Note: the PDK is modified. The flow below ran on IHP SG13G2 with a modified .lib file, in which the cells' delays, pin capacitances and power were randomly rescaled. The results are therefore not those of the original IHP SG13G2. The other PDK files (.lef, .gds, wire RC) are unchanged.

<file path="src/rtl/cond_ctrl_if.sv">
// Control-side bundle between the multicycle controller and the datapath/memory.
// The controller drives the selects and strobes; opcode and memReady come back in.
interface cond_ctrl_if #(parameter int OP_W = 4);
   logic [OP_W-1:0] op;
   logic            memReady;
   logic            memReq;
   logic            IRWrite;
   logic            AdrSrc;
   logic            ALUSrcB;
   logic [1:0]      ALUOp;
   logic            ResultSrc;
   logic            flagUpdate;
   logic            PCS;
   logic            regW;
   logic            memWriteSrc;
   logic            PCWrite;
   logic            illegal;
   logic            memTimeout;

   modport master (
      input  op, memReady,
      output memReq, IRWrite, AdrSrc, ALUSrcB, ALUOp, ResultSrc, flagUpdate,
             PCS, regW, memWriteSrc, PCWrite, illegal, memTimeout
   );

   modport slave (
      output op, memReady,
      input  memReq, IRWrite, AdrSrc, ALUSrcB, ALUOp, ResultSrc, flagUpdate,
             PCS, regW, memWriteSrc, PCWrite, illegal, memTimeout
   );
endinterface

</file>
<file path="src/rtl/cond_ctrl_fsm.sv">
// Multicycle fetch/decode/execute controller producing the strobes consumed by condLogic,
// with a saturating memory-wait watchdog that aborts stalled accesses back to FETCH.
module cond_ctrl_fsm #(
   parameter int OP_W    = 4,
   parameter int TIMEOUT = 15
) (
   input  logic          clk,
   input  logic          rst_n,
   cond_ctrl_if.master   bus
);
   localparam int CNT_W = $clog2(TIMEOUT + 1);

   localparam logic [OP_W-1:0] OP_ADD  = OP_W'(0);
   localparam logic [OP_W-1:0] OP_SUB  = OP_W'(1);
   localparam logic [OP_W-1:0] OP_AND  = OP_W'(2);
   localparam logic [OP_W-1:0] OP_OR   = OP_W'(3);
   localparam logic [OP_W-1:0] OP_ADDI = OP_W'(4);
   localparam logic [OP_W-1:0] OP_CMP  = OP_W'(5);
   localparam logic [OP_W-1:0] OP_LDR  = OP_W'(6);
   localparam logic [OP_W-1:0] OP_STR  = OP_W'(7);
   localparam logic [OP_W-1:0] OP_B    = OP_W'(8);
   localparam logic [OP_W-1:0] OP_NOP  = OP_W'(15);

   typedef enum logic [3:0] {
      FETCH, DECODE, EXEC, ALUWB, CMPF, MEMADR, MEMRD, MEMWB, MEMWR, BRANCH
   } state_t;

   state_t          state, nextState;
   logic            active;
   logic [CNT_W-1:0] waitCnt, nextCnt;
   logic [OP_W-1:0] opReg;
   logic            waitState, done, timeoutHit;

   // active holds every output low until the first clock after reset release
   always_ff @(posedge clk or negedge rst_n) begin
      if (!rst_n) begin
         state   <= FETCH;
         active  <= 1'b0;
         waitCnt <= '0;
         opReg   <= '0;
      end else begin
         state   <= nextState;
         active  <= 1'b1;
         waitCnt <= nextCnt;
         if (state == DECODE) opReg <= bus.op;
      end
   end

   assign waitState  = active && (state == FETCH || state == MEMRD || state == MEMWR);
   assign done       = waitState && bus.memReady;
   assign timeoutHit = waitState && !bus.memReady && (waitCnt == CNT_W'(TIMEOUT));

   always_comb begin
      nextState       = state;
      bus.memReq      = waitState && !timeoutHit;
      bus.IRWrite     = 1'b0;
      bus.AdrSrc      = 1'b0;
      bus.ALUSrcB     = 1'b0;
      bus.ALUOp       = 2'b00;
      bus.ResultSrc   = 1'b0;
      bus.flagUpdate  = 1'b0;
      bus.PCS         = 1'b0;
      bus.regW        = 1'b0;
      bus.memWriteSrc = 1'b0;
      bus.PCWrite     = 1'b0;
      bus.illegal     = 1'b0;
      bus.memTimeout  = timeoutHit;

      case (state)
         FETCH: begin
            if (done) begin
               bus.IRWrite = 1'b1;
               bus.PCWrite = 1'b1;
               nextState   = DECODE;
            end
         end
         DECODE: begin
            case (bus.op)
               OP_ADD, OP_SUB, OP_AND, OP_OR, OP_ADDI: nextState = EXEC;
               OP_CMP:          nextState = CMPF;
               OP_LDR, OP_STR:  nextState = MEMADR;
               OP_B:            nextState = BRANCH;
               OP_NOP:          nextState = FETCH;
               default: begin
                  bus.illegal = 1'b1;
                  nextState   = FETCH;
               end
            endcase
         end
         // ALU control comes from the opcode latched in DECODE, not the live IR field
         EXEC: begin
            case (opReg)
               OP_SUB:  bus.ALUOp = 2'b01;
               OP_AND:  bus.ALUOp = 2'b10;
               OP_OR:   bus.ALUOp = 2'b11;
               OP_ADDI: bus.ALUSrcB = 1'b1;
               default: bus.ALUOp = 2'b00;
            endcase
            nextState = ALUWB;
         end
         ALUWB: begin
            bus.regW  = 1'b1;
            nextState = FETCH;
         end
         CMPF: begin
            bus.ALUOp      = 2'b01;
            bus.flagUpdate = 1'b1;
            nextState      = FETCH;
         end
         MEMADR: begin
            bus.ALUSrcB = 1'b1;
            nextState   = (opReg == OP_STR) ? MEMWR : MEMRD;
         end
         MEMRD: begin
            bus.AdrSrc = 1'b1;
            if (done)            nextState = MEMWB;
            else if (timeoutHit) nextState = FETCH;
         end
         MEMWB: begin
            bus.regW      = 1'b1;
            bus.ResultSrc = 1'b1;
            nextState     = FETCH;
         end
         MEMWR: begin
            bus.AdrSrc      = 1'b1;
            bus.memWriteSrc = !timeoutHit;
            if (done || timeoutHit) nextState = FETCH;
         end
         BRANCH: begin
            bus.PCS   = 1'b1;
            nextState = FETCH;
         end
         default: nextState = FETCH;
      endcase
   end

   // Wait counter restarts on every state change, completion or abort and saturates
   always_comb begin
      nextCnt = waitCnt;
      if (nextState != state || done || timeoutHit)
         nextCnt = '0;
      else if (bus.memReq && !bus.memReady && waitCnt != CNT_W'(TIMEOUT))
         nextCnt = waitCnt + CNT_W'(1);
   end
endmodule

</file>
<file path="src/flat_wrapper.sv">
// flat-port wrapper written by rule: the top's interface ports become plain ports
module cond_ctrl_fsm_flat 
#(
   parameter int OP_W    = 4,
   parameter int TIMEOUT = 15
)
  (clk, rst_n, bus_op, bus_memReady, bus_memReq, bus_IRWrite, bus_AdrSrc, bus_ALUSrcB, bus_ALUOp, bus_ResultSrc, bus_flagUpdate, bus_PCS, bus_regW, bus_memWriteSrc, bus_PCWrite, bus_illegal, bus_memTimeout);
  cond_ctrl_if #(.OP_W(OP_W)) bus_i ();
  input  logic clk;
  input  logic rst_n;
  input wire logic [$bits(bus_i.op)-1:0] bus_op;
  input wire logic [$bits(bus_i.memReady)-1:0] bus_memReady;
  output wire logic [$bits(bus_i.memReq)-1:0] bus_memReq;
  output wire logic [$bits(bus_i.IRWrite)-1:0] bus_IRWrite;
  output wire logic [$bits(bus_i.AdrSrc)-1:0] bus_AdrSrc;
  output wire logic [$bits(bus_i.ALUSrcB)-1:0] bus_ALUSrcB;
  output wire logic [$bits(bus_i.ALUOp)-1:0] bus_ALUOp;
  output wire logic [$bits(bus_i.ResultSrc)-1:0] bus_ResultSrc;
  output wire logic [$bits(bus_i.flagUpdate)-1:0] bus_flagUpdate;
  output wire logic [$bits(bus_i.PCS)-1:0] bus_PCS;
  output wire logic [$bits(bus_i.regW)-1:0] bus_regW;
  output wire logic [$bits(bus_i.memWriteSrc)-1:0] bus_memWriteSrc;
  output wire logic [$bits(bus_i.PCWrite)-1:0] bus_PCWrite;
  output wire logic [$bits(bus_i.illegal)-1:0] bus_illegal;
  output wire logic [$bits(bus_i.memTimeout)-1:0] bus_memTimeout;
  assign bus_i.op = bus_op;
  assign bus_i.memReady = bus_memReady;
  assign bus_memReq = bus_i.memReq;
  assign bus_IRWrite = bus_i.IRWrite;
  assign bus_AdrSrc = bus_i.AdrSrc;
  assign bus_ALUSrcB = bus_i.ALUSrcB;
  assign bus_ALUOp = bus_i.ALUOp;
  assign bus_ResultSrc = bus_i.ResultSrc;
  assign bus_flagUpdate = bus_i.flagUpdate;
  assign bus_PCS = bus_i.PCS;
  assign bus_regW = bus_i.regW;
  assign bus_memWriteSrc = bus_i.memWriteSrc;
  assign bus_PCWrite = bus_i.PCWrite;
  assign bus_illegal = bus_i.illegal;
  assign bus_memTimeout = bus_i.memTimeout;
  cond_ctrl_fsm #(.OP_W(OP_W), .TIMEOUT(TIMEOUT)) u_core (.clk(clk), .rst_n(rst_n), .bus(bus_i));
endmodule
</file>
<file path="config.mk">
export PLATFORM = ihp-sg13g2
export DESIGN_NAME = cond_ctrl_fsm_flat
export DESIGN_NICKNAME = d
export VERILOG_FILES = /design/src/rtl/cond_ctrl_if.sv /design/src/rtl/cond_ctrl_fsm.sv /design/src/flat_wrapper.sv
export SDC_FILE = /design/constraint.sdc
export NUM_CORES = 1
export LEC_CHECK = 0
export BUFFER_PORTS_ARGS = -buffer_cell sg13g2_buf_2
export CAP_MARGIN = 20
export CORE_AREA = 20 20 83 86
export DETAILED_ROUTE_END_ITERATION = 16
export DIE_AREA = 0 0 103 106
export GPL_ROUTABILITY_DRIVEN = 0
export LIB_FILES = /design/modified/sg13g2_stdcell_typ_1p20V_25C.lib
export SLEW_MARGIN = 20
export SYNTH_ARGS = -nofsm -noshare
export SYNTH_HDL_FRONTEND = slang
export SYNTH_SLANG_ARGS = --single-unit
</file>
<file path="constraint.sdc">
create_clock -name clk -period 0.8 [get_ports clk]
set_input_delay 0.04 -clock clk [delete_from_list [all_inputs] [get_ports clk]]
set_output_delay 0.04 -clock clk [all_outputs]
set_load 0.05 [all_outputs]
</file>
<file path="ihp-sg13g2_excerpts/config.mk">
# Excerpt of ihp-sg13g2/config.mk
# The design's config.mk overrides what is set with ?=.
export DONT_USE_CELLS += \
sg13g2_lgcp_1 \
sg13g2_sighold \
sg13g2_slgcp_1 \
sg13g2_dfrbp_2
export CORE_MARGIN ?= 17.5
export PLACE_DENSITY ?= 0.65
export MIN_ROUTING_LAYER    ?= Metal2
export MAX_ROUTING_LAYER    ?= Metal5
</file>
<file path="ihp-sg13g2_excerpts/tech.lef">
# Excerpt of ihp-sg13g2/lef/sg13g2_tech.lef
LAYER Metal1
  TYPE ROUTING ;
  DIRECTION HORIZONTAL ;
  PITCH 0.42 ;
  WIDTH 0.16 ;
END Metal1
LAYER Metal2
  TYPE ROUTING ;
  DIRECTION VERTICAL ;
  PITCH 0.48 ;
  WIDTH 0.20 ;
END Metal2
LAYER Metal3
  TYPE ROUTING ;
  DIRECTION HORIZONTAL ;
  PITCH 0.42 ;
  WIDTH 0.20 ;
END Metal3
LAYER Metal4
  TYPE ROUTING ;
  DIRECTION VERTICAL ;
  PITCH 0.48 ;
  WIDTH 0.20 ;
END Metal4
LAYER Metal5
  TYPE ROUTING ;
  DIRECTION HORIZONTAL ;
  PITCH 0.42 ;
  WIDTH 0.20 ;
END Metal5
# Excerpt of ihp-sg13g2/lef/sg13g2_stdcell.lef
SITE CoreSite
  CLASS CORE ;
  SIZE 0.48 BY 3.78 ;
END CoreSite
</file>
<file path="ihp-sg13g2_excerpts/setRC.tcl">
# Excerpt of ihp-sg13g2/setRC.tcl
# kohm/um and pF/um, for estimates until the routed wires are extracted.
set_layer_rc -layer Metal2 -resistance 2.53519E-03 -capacitance 1.69121E-04
set_layer_rc -layer Metal3 -resistance 1.54329E-03 -capacitance 1.82832E-04
set_layer_rc -layer Metal4 -resistance 6.31424E-04 -capacitance 1.66454E-04
set_layer_rc -layer Metal5 -resistance 6.84051E-04 -capacitance 8.57431E-05
set_wire_rc -signal -resistance 2.07259E-03 -capacitance 1.73072E-04
set_wire_rc -clock -resistance 2.48603E-03 -capacitance 1.44812E-04
</file>
<file path="ihp-sg13g2_excerpts/modified/cells.lib">
/* Modified .lib (not the original IHP SG13G2 values) */
/* An excerpt, not the whole library; the values are the modified ones that the flow read. It holds,
   for a selection of cell families, the type with the most total area after synthesis of run 1. It
   also covers part of the worst setup path after layout of run 1. Some of that path's arcs have
   their delay table, with only the index points near the path's slews and loads. The other tables
   are samples, cut to their first index points. Other cells, attributes and tables are omitted. */
/* /design/modified/sg13g2_stdcell_typ_1p20V_25C.lib (modified) */
library (sg13g2_stdcell_typ_1p20V_25C) {
  delay_model : table_lookup;
  capacitive_load_unit (1,pf);
  leakage_power_unit : "1pW";
  time_unit : "1ns";
  voltage_unit : "1V";
  input_threshold_pct_fall : 50;
  input_threshold_pct_rise : 50;
  nom_voltage : 1.2;
  output_threshold_pct_fall : 50;
  output_threshold_pct_rise : 50;
  slew_lower_threshold_pct_fall : 20;
  slew_lower_threshold_pct_rise : 20;
  slew_upper_threshold_pct_fall : 80;
  slew_upper_threshold_pct_rise : 80;
  power_lut_template (POWER_7x7ds1) {
    variable_1 : input_transition_time;
    variable_2 : total_output_net_capacitance;
  }
  lu_table_template (TIMING_DELAY_7x7ds1) {
    variable_1 : input_net_transition;
    variable_2 : total_output_net_capacitance;
  }
  power_lut_template (passive_POWER_7x1ds1) {
    variable_1 : input_transition_time;
  }
  cell (sg13g2_a21oi_1) {
    area : 9.072;
    cell_leakage_power : 78.9891;
    pin (Y) {
      direction : "output";
      function : "!((A1*A2)+B1)";
      max_capacitance : 0.3;
      timing () {
        related_pin : "A1";
        timing_sense : negative_unate;
        timing_type : combinational;
        cell_rise (TIMING_DELAY_7x7ds1) {
          index_1 ("0.0186, 0.0966, 0.174");
          index_2 ("0.001, 0.0234");
          values ( \
            "0.0243933, 0.0929256", \
            "0.0377769, 0.109804", \
            "0.045103, 0.123995" \
          );
        }
      }
    }
    pin (A1) {
      direction : "input";
      capacitance : 0.00277281;
    }
    pin (A2) {
      direction : "input";
      capacitance : 0.00280553;
    }
    pin (B1) {
      direction : "input";
      capacitance : 0.00264803;
    }
  }
  cell (sg13g2_and2_1) {
    area : 9.072;
    cell_leakage_power : 123.849;
    pin (X) {
      direction : "output";
      function : "(A*B)";
      max_capacitance : 0.3;
      timing () {
        related_pin : "A";
        timing_sense : positive_unate;
        timing_type : combinational;
        cell_rise (TIMING_DELAY_7x7ds1) {
          index_1 ("0.0186, 0.0966, 0.174");
          index_2 ("0.001, 0.0234, 0.039");
          values ( \
            "0.053701, 0.109416, 0.144816", \
            "0.0797746, 0.136278, 0.171616", \
            "0.0968849, 0.154058, 0.189579" \
          );
        }
      }
      internal_power () {
        related_pin : "B";
        rise_power (POWER_7x7ds1) {
          index_1 ("0.0186, 0.0966");
          index_2 ("0.001, 0.0234, 0.039");
          values ( \
            "0.00524454, 0.00551466, 0.00551624", \
            "0.00507908, 0.00532089, 0.00538554" \
          );
        }
      }
    }
    pin (A) {
      direction : "input";
      capacitance : 0.00254256;
    }
    pin (B) {
      direction : "input";
      capacitance : 0.00253612;
    }
  }
  cell (sg13g2_buf_16) {
    area : 45.36;
    cell_leakage_power : 969.773;
    pin (X) {
      direction : "output";
      function : "A";
      max_capacitance : 4.8;
    }
    pin (A) {
      direction : "input";
      capacitance : 0.0167089;
    }
  }
  cell (sg13g2_buf_2) {
    area : 9.072;
    pin (X) {
      direction : "output";
      function : "A";
      max_capacitance : 0.6;
      timing () {
        related_pin : "A";
        timing_sense : positive_unate;
        timing_type : combinational;
        cell_rise (TIMING_DELAY_7x7ds1) {
          index_1 ("0.0186, 0.0966, 0.174");
          index_2 ("0.001, 0.0468, 0.078");
          values ( \
            "0.0347623, 0.0782452, 0.10538", \
            "0.0579752, 0.102128, 0.129233", \
            "0.0729945, 0.118066, 0.145212" \
          );
        }
      }
    }
    pin (A) {
      direction : "input";
      capacitance : 0.00256687;
    }
  }
  cell (sg13g2_dfrbpq_1) {
    area : 48.9888;
    cell_leakage_power : 403.308;
    pin (Q) {
      direction : "output";
      function : "IQ";
      max_capacitance : 0.3;
      timing () {
        related_pin : "CLK";
        timing_sense : non_unate;
        timing_type : rising_edge;
        cell_fall (TIMING_DELAY_7x7ds1) {
          index_1 ("0.0186, 0.0966, 0.174");
          index_2 ("0.001, 0.0234, 0.039");
          values ( \
            "0.0771425, 0.104559, 0.121866", \
            "0.095947, 0.123426, 0.140801", \
            "0.108589, 0.136053, 0.15341" \
          );
        }
      }
    }
    pin (CLK) {
      direction : "input";
      capacitance : 0.00324053;
      internal_power () {
        rise_power (passive_POWER_7x1ds1) {
          index_1 ("0.0186, 0.0966");
          values ( \
            "0.00729089, 0.00703593" \
          );
        }
      }
    }
    pin (D) {
      direction : "input";
      capacitance : 0.00166096;
    }
    pin (RESET_B) {
      direction : "input";
      capacitance : 0.00595139;
    }
    ff (IQ,IQN) {
      clear : "RESET_B'";
      clocked_on : "CLK";
      next_state : "D";
    }
  }
  cell (sg13g2_inv_1) {
    area : 5.4432;
    cell_leakage_power : 37.1719;
    pin (Y) {
      direction : "output";
      function : "!(A)";
      max_capacitance : 0.3;
      timing () {
        related_pin : "A";
        timing_sense : negative_unate;
        timing_type : combinational;
        cell_rise (TIMING_DELAY_7x7ds1) {
          index_1 ("0.0186, 0.0966");
          index_2 ("0.001, 0.0234, 0.039");
          values ( \
            "0.0135727, 0.056032, 0.0845704", \
            "0.02629, 0.0840701, 0.113746" \
          );
        }
      }
    }
    pin (A) {
      direction : "input";
      capacitance : 0.00358431;
    }
  }
  cell (sg13g2_mux2_1) {
    area : 18.144;
    cell_leakage_power : 261.119;
    pin (X) {
      direction : "output";
      function : "(!S*A0)+(S*A1)";
      max_capacitance : 0.3;
      timing () {
        related_pin : "A0";
        timing_sense : positive_unate;
        timing_type : combinational;
        cell_rise (TIMING_DELAY_7x7ds1) {
          index_1 ("0.0186, 0.0966, 0.174");
          index_2 ("0.001, 0.0234, 0.039");
          values ( \
            "0.0552114, 0.104564, 0.135585", \
            "0.0800298, 0.129615, 0.160704", \
            "0.0969185, 0.147128, 0.178316" \
          );
        }
      }
    }
    pin (A0) {
      direction : "input";
      capacitance : 0.00297519;
    }
    pin (A1) {
      direction : "input";
      capacitance : 0.00308653;
    }
    pin (S) {
      direction : "input";
      capacitance : 0.00540383;
    }
  }
  cell (sg13g2_nand2b_1) {
    area : 9.072;
    cell_leakage_power : 90.0326;
    pin (Y) {
      direction : "output";
      function : "!(!A_N*B)";
      max_capacitance : 0.3;
      timing () {
        related_pin : "B";
        timing_sense : negative_unate;
        timing_type : combinational;
        cell_fall (TIMING_DELAY_7x7ds1) {
          index_1 ("0.0966, 0.174, 0.3294");
          index_2 ("0.0234, 0.039, 0.0648, 0.108");
          values ( \
            "0.0823033, 0.114095, 0.166049, 0.252792", \
            "0.0974272, 0.130803, 0.183485, 0.270386", \
            "0.122387, 0.159853, 0.216225, 0.305089" \
          );
        }
      }
    }
    pin (A_N) {
      direction : "input";
      capacitance : 0.00257851;
    }
    pin (B) {
      direction : "input";
      capacitance : 0.00347918;
    }
  }
  cell (sg13g2_nor2_1) {
    area : 7.2576;
    cell_leakage_power : 57.2172;
    pin (Y) {
      direction : "output";
      function : "!(A+B)";
      max_capacitance : 0.3;
      timing () {
        related_pin : "A";
        timing_sense : negative_unate;
        timing_type : combinational;
        cell_rise (TIMING_DELAY_7x7ds1) {
          index_1 ("0.0186, 0.0966");
          index_2 ("0.001, 0.0234, 0.039");
          values ( \
            "0.030622, 0.126229, 0.191768", \
            "0.0478957, 0.148949, 0.214708" \
          );
        }
      }
      internal_power () {
        related_pin : "B";
        rise_power (POWER_7x7ds1) {
          index_1 ("0.0186, 0.0966, 0.174");
          index_2 ("0.001, 0.0234");
          values ( \
            "0.00145998, 0.00173305", \
            "0.00140546, 0.0015675", \
            "0.00150617, 0.00155305" \
          );
        }
      }
    }
    pin (A) {
      direction : "input";
      capacitance : 0.00386166;
    }
    pin (B) {
      direction : "input";
      capacitance : 0.00370721;
    }
  }
  cell (sg13g2_nor4_2) {
    area : 21.7728;
    pin (Y) {
      direction : "output";
      function : "!(A+B+C+D)";
      max_capacitance : 0.6;
      timing () {
        related_pin : "B";
        timing_sense : negative_unate;
        timing_type : combinational;
        cell_rise (TIMING_DELAY_7x7ds1) {
          index_1 ("0.0186, 0.0966, 0.174, 0.3294");
          index_2 ("0.001, 0.0468, 0.078");
          values ( \
            "0.0776735, 0.278283, 0.412978", \
            "0.0961936, 0.297773, 0.432737", \
            "0.108247, 0.313274, 0.448524", \
            "0.124856, 0.342667, 0.478645" \
          );
        }
      }
    }
    pin (A) {
      direction : "input";
      capacitance : 0.00731378;
    }
    pin (B) {
      direction : "input";
      capacitance : 0.00726079;
    }
    pin (C) {
      direction : "input";
      capacitance : 0.00720352;
    }
    pin (D) {
      direction : "input";
      capacitance : 0.00702814;
    }
  }
  cell (sg13g2_o21ai_1) {
    area : 9.072;
    cell_leakage_power : 81.0496;
    pin (Y) {
      direction : "output";
      function : "!((A1+A2)*B1)";
      max_capacitance : 0.3;
      timing () {
        related_pin : "A1";
        timing_sense : negative_unate;
        timing_type : combinational;
        cell_rise (TIMING_DELAY_7x7ds1) {
          index_1 ("0.0186, 0.0966, 0.174");
          index_2 ("0.001, 0.0234");
          values ( \
            "0.0474575, 0.158775", \
            "0.0676973, 0.181783", \
            "0.0808576, 0.201473" \
          );
        }
      }
    }
    pin (A1) {
      direction : "input";
      capacitance : 0.00343898;
    }
    pin (A2) {
      direction : "input";
      capacitance : 0.00340741;
    }
    pin (B1) {
      direction : "input";
      capacitance : 0.00327382;
    }
  }
  cell (sg13g2_or4_1) {
    area : 14.5152;
    cell_leakage_power : 84.3941;
    pin (X) {
      direction : "output";
      function : "(A+B+C+D)";
      max_capacitance : 0.3;
      timing () {
        related_pin : "A";
        timing_sense : positive_unate;
        timing_type : combinational;
        cell_rise (TIMING_DELAY_7x7ds1) {
          index_1 ("0.0186, 0.0966, 0.174");
          index_2 ("0.001, 0.0234, 0.039");
          values ( \
            "0.051338, 0.104265, 0.137846", \
            "0.0840788, 0.13689, 0.170482", \
            "0.106703, 0.160453, 0.193922" \
          );
        }
      }
    }
    pin (A) {
      direction : "input";
      capacitance : 0.00297603;
    }
    pin (B) {
      direction : "input";
      capacitance : 0.00287172;
    }
    pin (C) {
      direction : "input";
      capacitance : 0.00283405;
    }
    pin (D) {
      direction : "input";
      capacitance : 0.00273963;
    }
  }
  cell (sg13g2_tiehi) {
    area : 7.2576;
    cell_leakage_power : 69.6793;
    pin (L_HI) {
      direction : "output";
      function : "1";
    }
  }
  cell (sg13g2_xnor2_1) {
    area : 14.5152;
    cell_leakage_power : 208.401;
    pin (Y) {
      direction : "output";
      function : "!(A^B)";
      max_capacitance : 0.3;
      timing () {
        related_pin : "A";
        timing_sense : non_unate;
        timing_type : combinational;
        cell_rise (TIMING_DELAY_7x7ds1) {
          index_1 ("0.0186, 0.0966");
          index_2 ("0.001, 0.0234, 0.039");
          values ( \
            "0.0271981, 0.0932075, 0.138174", \
            "0.0409689, 0.109291, 0.15444" \
          );
        }
      }
    }
    pin (A) {
      direction : "input";
      capacitance : 0.00522826;
    }
    pin (B) {
      direction : "input";
      capacitance : 0.00473213;
    }
  }
}
</file>
# results with the modified .lib
# Use of the excerpt's cells after synthesis of run 1
[synth_cell_usage] lib_cell="dfrbpq_1" n=13 total_area_um2=636.9
[synth_cell_usage] lib_cell="and2_1" n=11 total_area_um2=99.8
[synth_cell_usage] lib_cell="nor2_1" n=13 total_area_um2=94.3
[synth_cell_usage] lib_cell="mux2_1" n=4 total_area_um2=72.6
[synth_cell_usage] lib_cell="o21ai_1" n=8 total_area_um2=72.6
[synth_cell_usage] lib_cell="nand2b_1" n=6 total_area_um2=54.4
[synth_cell_usage] lib_cell="buf_16" n=1 total_area_um2=45.4
[synth_cell_usage] lib_cell="inv_1" n=8 total_area_um2=43.5
[synth_cell_usage] lib_cell="a21oi_1" n=4 total_area_um2=36.3
[synth_cell_usage] lib_cell="xnor2_1" n=2 total_area_um2=29.0
[synth_cell_usage] lib_cell="or4_1" n=1 total_area_um2=14.5
[synth_cell_usage] lib_cell="tiehi" n=1 total_area_um2=7.3
[synth_cell_usage] lib_cell="types not in the excerpt (20)" n=42 total_area_um2=453.5
[synth_cell_usage] lib_cell="total" n=114 total_area_um2=1660.1

# Worst setup path after layout of run 1, arc by arc
# With extracted wires. A load is pins plus wire; the timer also models wire resistance, so a delay can differ from the table's value at that load.
[layout_path_start] path_kind="register to output" launch_clock_arrival_ns=0.1037
[layout_arcs] lib_cell="dfrbpq_1" arc="CLK to Q" edge_in_out="rise to fall" wire_delay_in_ns=0.0000 in_slew_ns=0.0499 fanout=5 load_cap_pF=0.0198 cell_delay_ns=0.1076
[layout_arcs] lib_cell="nor2_1" arc="A to Y" edge_in_out="fall to rise" wire_delay_in_ns=0.0002 in_slew_ns=0.0343 fanout=3 load_cap_pF=0.0157 cell_delay_ns=0.0975
[layout_arcs] lib_cell="nand2b_1" arc="B to Y" edge_in_out="rise to fall" wire_delay_in_ns=0.0001 in_slew_ns=0.1046 fanout=7 load_cap_pF=0.0433 cell_delay_ns=0.1240
[layout_arcs] lib_cell="nor4_2" arc="B to Y" edge_in_out="fall to rise" wire_delay_in_ns=0.0009 in_slew_ns=0.1245 fanout=1 load_cap_pF=0.0042 cell_delay_ns=0.1145
[layout_arcs] lib_cell="buf_2" arc="A to X" edge_in_out="rise to rise" wire_delay_in_ns=0.0000 in_slew_ns=0.0746 fanout=1 load_cap_pF=0.0524 cell_delay_ns=0.0999
[layout_capture] arrival_ns=0.6490 required_time_ns=0.7600 setup_slack_ns=0.1110

# results with the modified .lib
==> impl_metrics.prom, run 1 <==
# TYPE chip_impl_metric gauge
chip_impl_info{name="run_status",value="finished clean"} 1
chip_impl_metric{name="post-route-drc-count",unit=""} 0
chip_impl_metric{name="cts_inserted_buffers",unit=""} 3
chip_impl_metric{name="initial_core_util",unit=""} 0.440
chip_impl_metric{name="wl_per_cell",unit="um"} 22.0
chip_impl_metric{name="critPathBufInv",unit=""} 1
chip_impl_metric{name="synth-warning-count",unit=""} 1
chip_impl_metric{name="clk_latency",unit="ps"} 100
chip_impl_info{name="synth.top_cells.by_area",value="dfrbpq_1 (38%), and2_1 (6.0%), nor2_1 (5.7%)"} 1
chip_impl_metric{name="fin_total_pwr",unit="uW"} 1990
chip_impl_metric{name="syn2layout_area_growth",unit="%"} 10.7
chip_impl_metric{name="clk_pin_slew_worst_paths",unit="ps"} 50
chip_impl_metric{name="synth_sequential_area_ratio",unit=""} 0.384
chip_impl_info{name="crit_start",value="u_core.state[2]$_DFF_PN0_"} 1
chip_impl_metric{name="n_tap_cell",unit=""} 0
chip_impl_metric{name="setup_violations",unit=""} 0
chip_impl_metric{name="stdcell_count",unit=""} 138
chip_impl_info{name="crit-reg2reg-launch",value="u_core.waitCnt[0]$_DFFE_PN0P_"} 1
chip_impl_metric{name="postSynthRegisterBits",unit=""} 13
chip_impl_metric{name="post-synth-top-area-fraction",unit=""} 0.384
chip_impl_metric{name="syn_area_per_cell",unit="um2"} 14.6
chip_impl_metric{name="post-cts-setup-buffers",unit=""} 0
chip_impl_metric{name="maxCapViolCount",unit=""} 0
chip_impl_metric{name="clock_tree.buffer_depth",unit=""} 2
chip_impl_metric{name="relSlewSlack",unit=""} 0.937
chip_impl_metric{name="power.share.combinational",unit=""} 0.462
chip_impl_metric{name="fp.coreArea",unit="mm2"} 0.00377
chip_impl_info{name="synth.largest_area_cell",value="dfrbpq_1"} 1
chip_impl_metric{name="global_route.usage.total",unit=""} 0.0404
chip_impl_metric{name="ratio_of_cells_with_drive_above_1_in_the_final_layout",unit=""} 0.217
chip_impl_metric{name="final_core_utilization",unit=""} 0.487
chip_impl_metric{name="pwr-share-seq",unit=""} 0.441
chip_impl_metric{name="grt_remaining_overflow",unit=""} 0
chip_impl_info{name="critical_path.cell_chain",value="nor2_1, nand2b_1, nor4_2, buf_2"} 1
chip_impl_metric{name="fin_worst_skew",unit="ps"} 0.693
chip_impl_metric{name="whs",unit="ps"} 56.6
chip_impl_metric{name="detailedPlacementHpwl",unit="um"} 2520
chip_impl_metric{name="number_of_max_fanout_violations_in_the_final_report",unit=""} 0
chip_impl_metric{name="ctsHtreeMaxLevel",unit=""} 1
chip_impl_metric{name="first_global_vias",unit=""} 856
chip_impl_metric{name="power.switching_fraction",unit=""} 0.435
chip_impl_info{name="path_delay_family",value="simple AND/OR/NAND/NOR gates"} 1
chip_impl_metric{name="via_count_normalized_by_instance_count",unit=""} 5.78
chip_impl_metric{name="clock_power_share",unit=""} 0.098
chip_impl_metric{name="synth_cell_type_count",unit=""} 32
chip_impl_info{name="worst-setup-path-type",value="flip-flop to primary output"} 1
chip_impl_metric{name="drv_slew",unit=""} 0
chip_impl_metric{name="die_width",unit="um"} 103
chip_impl_info{name="critPathLaunchType",value="flip-flop"} 1
chip_impl_info{name="tritoncts",value="built"} 1
chip_impl_metric{name="final_period_utilization",unit=""} 0.861
chip_impl_metric{name="worstMarginPinSlew",unit="ps"} 157
chip_impl_metric{name="placed_cells_incl_taps",unit=""} 134
chip_impl_info{name="layout_commonest_cell",value="buf_2"} 1
chip_impl_metric{name="period_needed",unit="ps"} 689
chip_impl_metric{name="max_freq",unit="MHz"} 1450
chip_impl_metric{name="grt_start_max_net_pins",unit=""} 9
chip_impl_info{name="clockRootBuffer",value="buf_2"} 1
chip_impl_info{name="critical-path-slowest-cell",value="nand2b_1"} 1
chip_impl_metric{name="worstPathRequired",unit="ps"} 760
chip_impl_metric{name="syn-instance-count",unit=""} 114
chip_impl_metric{name="die_h",unit="um"} 106
chip_impl_metric{name="design.portCount",unit=""} 21
chip_impl_metric{name="syn_nets",unit=""} 121
chip_impl_metric{name="route.antenna.remaining_nets",unit=""} 0
chip_impl_metric{name="internal-power",unit="uW"} 1120
chip_impl_info{name="layout.cells.most_common_list",value="buf_2 (23), nor2_1 (13), dfrbpq_1 (13)"} 1
chip_impl_metric{name="num_antenna_cells",unit=""} 0
chip_impl_metric{name="power.density_cell_area",unit="mW/mm2"} 1080
chip_impl_metric{name="crit_arrival",unit="ps"} 650
chip_impl_info{name="grt_setup_unrepaired",value="no"} 1
chip_impl_info{name="hold_path_class",value="input pin to async pin"} 1
chip_impl_metric{name="switching_power",unit="uW"} 865
chip_impl_metric{name="grt_antenna_before_repair",unit=""} 0
chip_impl_metric{name="die-area",unit="mm2"} 0.0109
chip_impl_metric{name="via_count",unit=""} 797
chip_impl_metric{name="crit_path_max_fanout",unit=""} 7
chip_impl_metric{name="synth_area",unit="mm2"} 0.00166
chip_impl_metric{name="fp-row-count",unit=""} 16
chip_impl_metric{name="holdBufCountCts",unit=""} 0
chip_impl_metric{name="grt_pass1_wl",unit="um"} 4900
chip_impl_metric{name="p_leak",unit="uW"} 0.141
chip_impl_metric{name="clock_sink_count",unit=""} 13
chip_impl_metric{name="dr.first_iter.drc_count",unit=""} 90
chip_impl_metric{name="delay_of_the_slowest_cell_on_the_worst_path",unit="ps"} 120
chip_impl_metric{name="irDropWorstVdd",unit="V"} 0.00749
chip_impl_metric{name="fin_nets",unit=""} 146
chip_impl_metric{name="detailedRoute.firstPassIterationCount",unit=""} 4
chip_impl_metric{name="drt_wl_total",unit="um"} 3030
chip_impl_metric{name="finalSetupTns",unit="ps"} 0
chip_impl_metric{name="portBuffers",unit=""} 20
chip_impl_metric{name="final_hold_viol_count",unit=""} 0
chip_impl_info{name="setup.worst_path.end_class",value="primary output"} 1
chip_impl_metric{name="cts.repair.resized",unit=""} 0
-- cells in the mapped netlist, drive strengths merged --
cell type,count
or4,1
o21ai,8
or2,2
dfrbpq,13
a21o,2
nor4,2
or3,1
and2,12
tiehi,1
nor2b,3
nand4,2
nand2,6
a22oi,3
buf,4
nand3b,1
nor2,13
nor3,7
a21oi,4
nand2b,7
inv,8
nand3,3
and3,3
xnor2,2
mux2,4
xor2,2
-- worst register-to-register path: stages (launching register included) --
cell and delay [ps]:
dfrbpq_1 100, nor2b_1 110, nand4_1 100, o21ai_1 110, a22oi_1 80, and2_1 60
-- cells by family (layout without fill, tap and decap cells) --
kind of cell,Yosys count,after routing,synth area share
multiplexers,4,4,0.0437
AND/OR/NAND/NOR,63,63,0.352
XOR/XNOR,4,4,0.0350
flip-flops,13,13,0.384
AO/OA/AOI/OAI,17,17,0.100
other,1,1,0.00437
buffers and inverters,12,36,0.0809
-- cell type report --
type                    instances  area [um2]
fillers                       239        1940
clock inverters                 1        5.44
clock buffers                   3        27.2
multi-input cells              88         907
flip-flops and latches         13         637
repair buffers                 24         210
inverters                       8        43.5
tie cells                       1        7.26
-- power groups by stage --
stage	Sequential, uW	Combinational [uW]	Clock, uW
after floorplan	841	798	0
after global placement	884	917	0
after detailed placement	885	921	0
after CTS	875	927	201
after global routing	889	1010	226
final	876	917	194
-- layer usage --
layer	vias up	wire, um	global-route usage
Metal1	442	-	-
Metal2	333	1630	0.104
Metal3	19	1340	0.0635
Metal4	3	50	0
Metal5	-	7	0
-- metrics by stage --
stage / instance area (um2) / worst slack [ps]
after floorplan: 1690 / 44.0
after global placement: 1810 / 197
after detailed placement: 1810 / 191
after CTS: 1840 / 108
after global routing: 1840 / 49.8
final: 1840 / 111
-- path summary, 6_finish.rpt --
check | endpoint | slack, ps | depth (start not counted)
max in group asynchronous | u_core.waitCnt[3]$_DFFE_PN0P_ | 570 | 2
worst max register to register | u_core.waitCnt[1]$_DFFE_PN0P_ | 190 | 5
min in group clk | u_core.opReg[0]$_DFFE_PN0P_ | 80 | 2
worst max-delay path | bus_illegal | 110 | 4
worst min register to register | u_core.opReg[3]$_DFFE_PN0P_ | 170 | 2
worst min-delay path | u_core.opReg[3]$_DFFE_PN0P_ | 60 | 1
-- registers in the layout, indices dropped and copies added (netlist names) --
register and count:
u_core.opReg 4, u_core.active 1, u_core.state 4, u_core.waitCnt 4
Power figures use the tool's default switching activity.
==> inputs of run 2 (changes only) <==
--- a/config.mk
+++ b/config.mk
@@ -6,12 +6,13 @@
 export NUM_CORES = 1
 export LEC_CHECK = 0
 export BUFFER_PORTS_ARGS = -buffer_cell sg13g2_buf_2
-export CAP_MARGIN = 20
+export CAP_MARGIN = 0
 export CORE_AREA = 20 20 83 86
 export DETAILED_ROUTE_END_ITERATION = 16
 export DIE_AREA = 0 0 103 106
 export GPL_ROUTABILITY_DRIVEN = 0
 export LIB_FILES = /design/modified/sg13g2_stdcell_typ_1p20V_25C.lib
+export RECOVER_POWER = 50
 export SLEW_MARGIN = 20
 export SYNTH_ARGS = -nofsm -noshare
 export SYNTH_HDL_FRONTEND = slang
# results with the modified .lib
==> run 2 against run 1 <==
Critical path depth unchanged. Sequential power hardly changed. Critical path type unchanged. Largest power group unchanged. Combinational power hardly changed. Total power hardly changed. Critical endpoint unchanged. Flip-flop and latch count unchanged. Largest cell class unchanged. Count of clock-buffer cells in the layout is the same. Worst setup slack is essentially flat. Via count shrank 0.75%. Register-to-register slack hardly changed.
==> impl_metrics.prom, run 2 (same netlist as run 1, synthesis figures left out) <==
# TYPE chip_impl_metric gauge
chip_impl_metric{name="initial_core_util",unit=""} 0.440
chip_impl_metric{name="detailedRoute.firstPassIterationCount",unit=""} 4
chip_impl_metric{name="clk_pin_slew_worst_paths",unit="ps"} 50
chip_impl_info{name="largestRegisters",value="u_core.opReg (4), u_core.state (4), u_core.waitCnt (4)"} 1
chip_impl_metric{name="drv_slew",unit=""} 0
chip_impl_metric{name="fin_nets",unit=""} 146
chip_impl_metric{name="clock_tree.buffer_depth",unit=""} 2
chip_impl_metric{name="die_width",unit="um"} 103
chip_impl_info{name="run_status",value="finished clean"} 1
chip_impl_metric{name="dr.first_iter.drc_count",unit=""} 77
chip_impl_metric{name="maxCapViolCount",unit=""} 0
chip_impl_metric{name="first_global_vias",unit=""} 856
chip_impl_metric{name="n_tap_cell",unit=""} 0
chip_impl_metric{name="irDropWorstVdd",unit="V"} 0.00749
chip_impl_metric{name="grt_antenna_before_repair",unit=""} 0
chip_impl_info{name="worst-setup-path-type",value="flip-flop to primary output"} 1
chip_impl_metric{name="ctsHtreeMaxLevel",unit=""} 1
chip_impl_info{name="crit-reg2reg-launch",value="u_core.state[1]$_DFF_PN0_"} 1
chip_impl_metric{name="syn2layout_area_growth",unit="%"} 10.5
chip_impl_info{name="path_delay_family",value="simple AND/OR/NAND/NOR gates"} 1
chip_impl_metric{name="placed_cells_incl_taps",unit=""} 134
chip_impl_metric{name="grt_remaining_overflow",unit=""} 0
chip_impl_metric{name="portBuffers",unit=""} 20
chip_impl_metric{name="grt_pass1_wl",unit="um"} 4900
chip_impl_metric{name="post-route-drc-count",unit=""} 0
chip_impl_metric{name="route.antenna.remaining_nets",unit=""} 0
chip_impl_metric{name="final_period_utilization",unit=""} 0.861
chip_impl_metric{name="crit_arrival",unit="ps"} 650
chip_impl_info{name="critical_path.cell_chain",value="nor2_1, nand2b_1, nor4_2, buf_2"} 1
chip_impl_info{name="layout_commonest_cell",value="buf_2"} 1
chip_impl_info{name="crit_start",value="u_core.state[2]$_DFF_PN0_"} 1
chip_impl_metric{name="via_count",unit=""} 791
chip_impl_info{name="grt_setup_unrepaired",value="no"} 1
chip_impl_metric{name="die_h",unit="um"} 106
chip_impl_metric{name="fp-row-count",unit=""} 16
chip_impl_metric{name="relSlewSlack",unit=""} 0.937
chip_impl_metric{name="p_leak",unit="uW"} 0.141
chip_impl_metric{name="setup_violations",unit=""} 0
chip_impl_info{name="setup.worst_path.end_class",value="primary output"} 1
chip_impl_metric{name="final_core_utilization",unit=""} 0.486
chip_impl_metric{name="critPathBufInv",unit=""} 1
chip_impl_metric{name="r2r.worst_path.cells",unit=""} 5
chip_impl_metric{name="period_needed",unit="ps"} 689
chip_impl_info{name="clockRootBuffer",value="buf_2"} 1
chip_impl_metric{name="delay_of_the_slowest_cell_on_the_worst_path",unit="ps"} 120
chip_impl_info{name="hold_path_startpoint",value="bus_op[0]"} 1
chip_impl_metric{name="worstPathRequired",unit="ps"} 760
chip_impl_metric{name="post-cts-setup-buffers",unit=""} 0
chip_impl_info{name="whs_endpoint",value="u_core.opReg[0]$_DFFE_PN0P_"} 1
chip_impl_metric{name="n_fill_cell",unit=""} 240
chip_impl_metric{name="clock_sink_count",unit=""} 13
chip_impl_metric{name="whs_path_depth",unit=""} 2
chip_impl_metric{name="num_antenna_cells",unit=""} 0
chip_impl_metric{name="power.density_cell_area",unit="mW/mm2"} 1080
chip_impl_metric{name="design.portCount",unit=""} 21
chip_impl_info{name="critPathLaunchType",value="flip-flop"} 1
chip_impl_metric{name="finalSetupTns",unit="ps"} 0
chip_impl_metric{name="final_hold_viol_count",unit=""} 0
chip_impl_metric{name="drt_wl_total",unit="um"} 3030
chip_impl_metric{name="fin_total_pwr",unit="uW"} 1990
chip_impl_metric{name="crit_path_max_fanout",unit=""} 7
chip_impl_info{name="rr_endpoint",value="u_core.waitCnt[1]$_DFFE_PN0P_"} 1
chip_impl_metric{name="die-area",unit="mm2"} 0.0109
chip_impl_metric{name="fin_worst_skew",unit="ps"} 0.560
chip_impl_info{name="critical-path-slowest-cell",value="nand2b_1"} 1
chip_impl_metric{name="worst_slack",unit="ps"} 111
chip_impl_metric{name="holdBufCountCts",unit=""} 0
chip_impl_metric{name="pre_cts_slack",unit="ps"} 191
chip_impl_metric{name="ratio_of_cells_with_drive_above_1_in_the_final_layout",unit=""} 0.203
chip_impl_info{name="hold_path_class",value="input pin to flip-flop"} 1
chip_impl_metric{name="detailedPlacementHpwl",unit="um"} 2520
chip_impl_metric{name="stdcell_count",unit=""} 138
chip_impl_metric{name="worstMarginPinSlew",unit="ps"} 157
chip_impl_info{name="layout.cells.most_common_list",value="buf_2 (21), nor2_1 (13), dfrbpq_1 (13)"} 1
chip_impl_metric{name="number_of_max_fanout_violations_in_the_final_report",unit=""} 0
chip_impl_info{name="tritoncts",value="built"} 1
chip_impl_metric{name="max_freq",unit="MHz"} 1450
chip_impl_metric{name="cts.repair.resized",unit=""} 0
chip_impl_metric{name="global_route.usage.total",unit=""} 0.0404
chip_impl_metric{name="clk_latency",unit="ps"} 100
chip_impl_metric{name="fp.coreArea",unit="mm2"} 0.00377
chip_impl_metric{name="cts_inserted_buffers",unit=""} 3
chip_impl_metric{name="r2r_setup_slack",unit="ps"} 190
chip_impl_metric{name="grt_start_max_net_pins",unit=""} 9
chip_impl_metric{name="via_count_normalized_by_instance_count",unit=""} 5.73
chip_impl_metric{name="wl_per_cell",unit="um"} 22.0
-- run 2: area by class of cell --
| cell class | instances | area (um2) | share of cell area |
|---|---|---|---|
| clock inverter | 1 | 5.44 | 0.00297 |
| inverter | 8 | 43.5 | 0.0237 |
| timing repair buffer | 24 | 207 | 0.113 |
| tie | 1 | 7.26 | 0.00396 |
| multi-input combinational | 88 | 907 | 0.495 |
| clock buffer | 3 | 27.2 | 0.0148 |
| sequential | 13 | 637 | 0.347 |
-- run 2: worst max path at each step --
stage / to / slack, ps / cells after the start
after global routing: bus_illegal / 50 / 4
after CTS: bus_illegal / 110 / 4
after detailed placement: u_core.waitCnt[0]$_DFFE_PN0P_ / 190 / 5
after floorplan: bus_memWriteSrc / 40 / 5
after global placement: u_core.waitCnt[1]$_DFFE_PN0P_ / 200 / 5
final: bus_illegal / 110 / 4
-- run 2: layer usage --
metal | GRT usage | wire length (um) | up-vias
Metal5 | 0 | 0 | -
Metal4 | 0 | 37 | 0
Metal3 | 0.0635 | 1350 | 14
Metal2 | 0.104 | 1640 | 336
Metal1 | - | - | 441
-- run 2: per-stage QoR --
| stage | instance area [um2] | hold WS, ps |
|---|---|---|
| floorplan | 1690 | 88.5 |
| detailed placement | 1810 | 162 |
| finish | 1830 | 80.9 |
| CTS | 1840 | 56.9 |
| global route | 1830 | 73.7 |
| global placement | 1810 | 160 |
-- run 2: report_power, final --
group / total [uW] / internal (uW) / switching, uW
clock: 194 / 52.5 / 141
sequential: 876 / 741 / 135
combinational: 917 / 327 / 589
total: 1990 / 1120 / 866
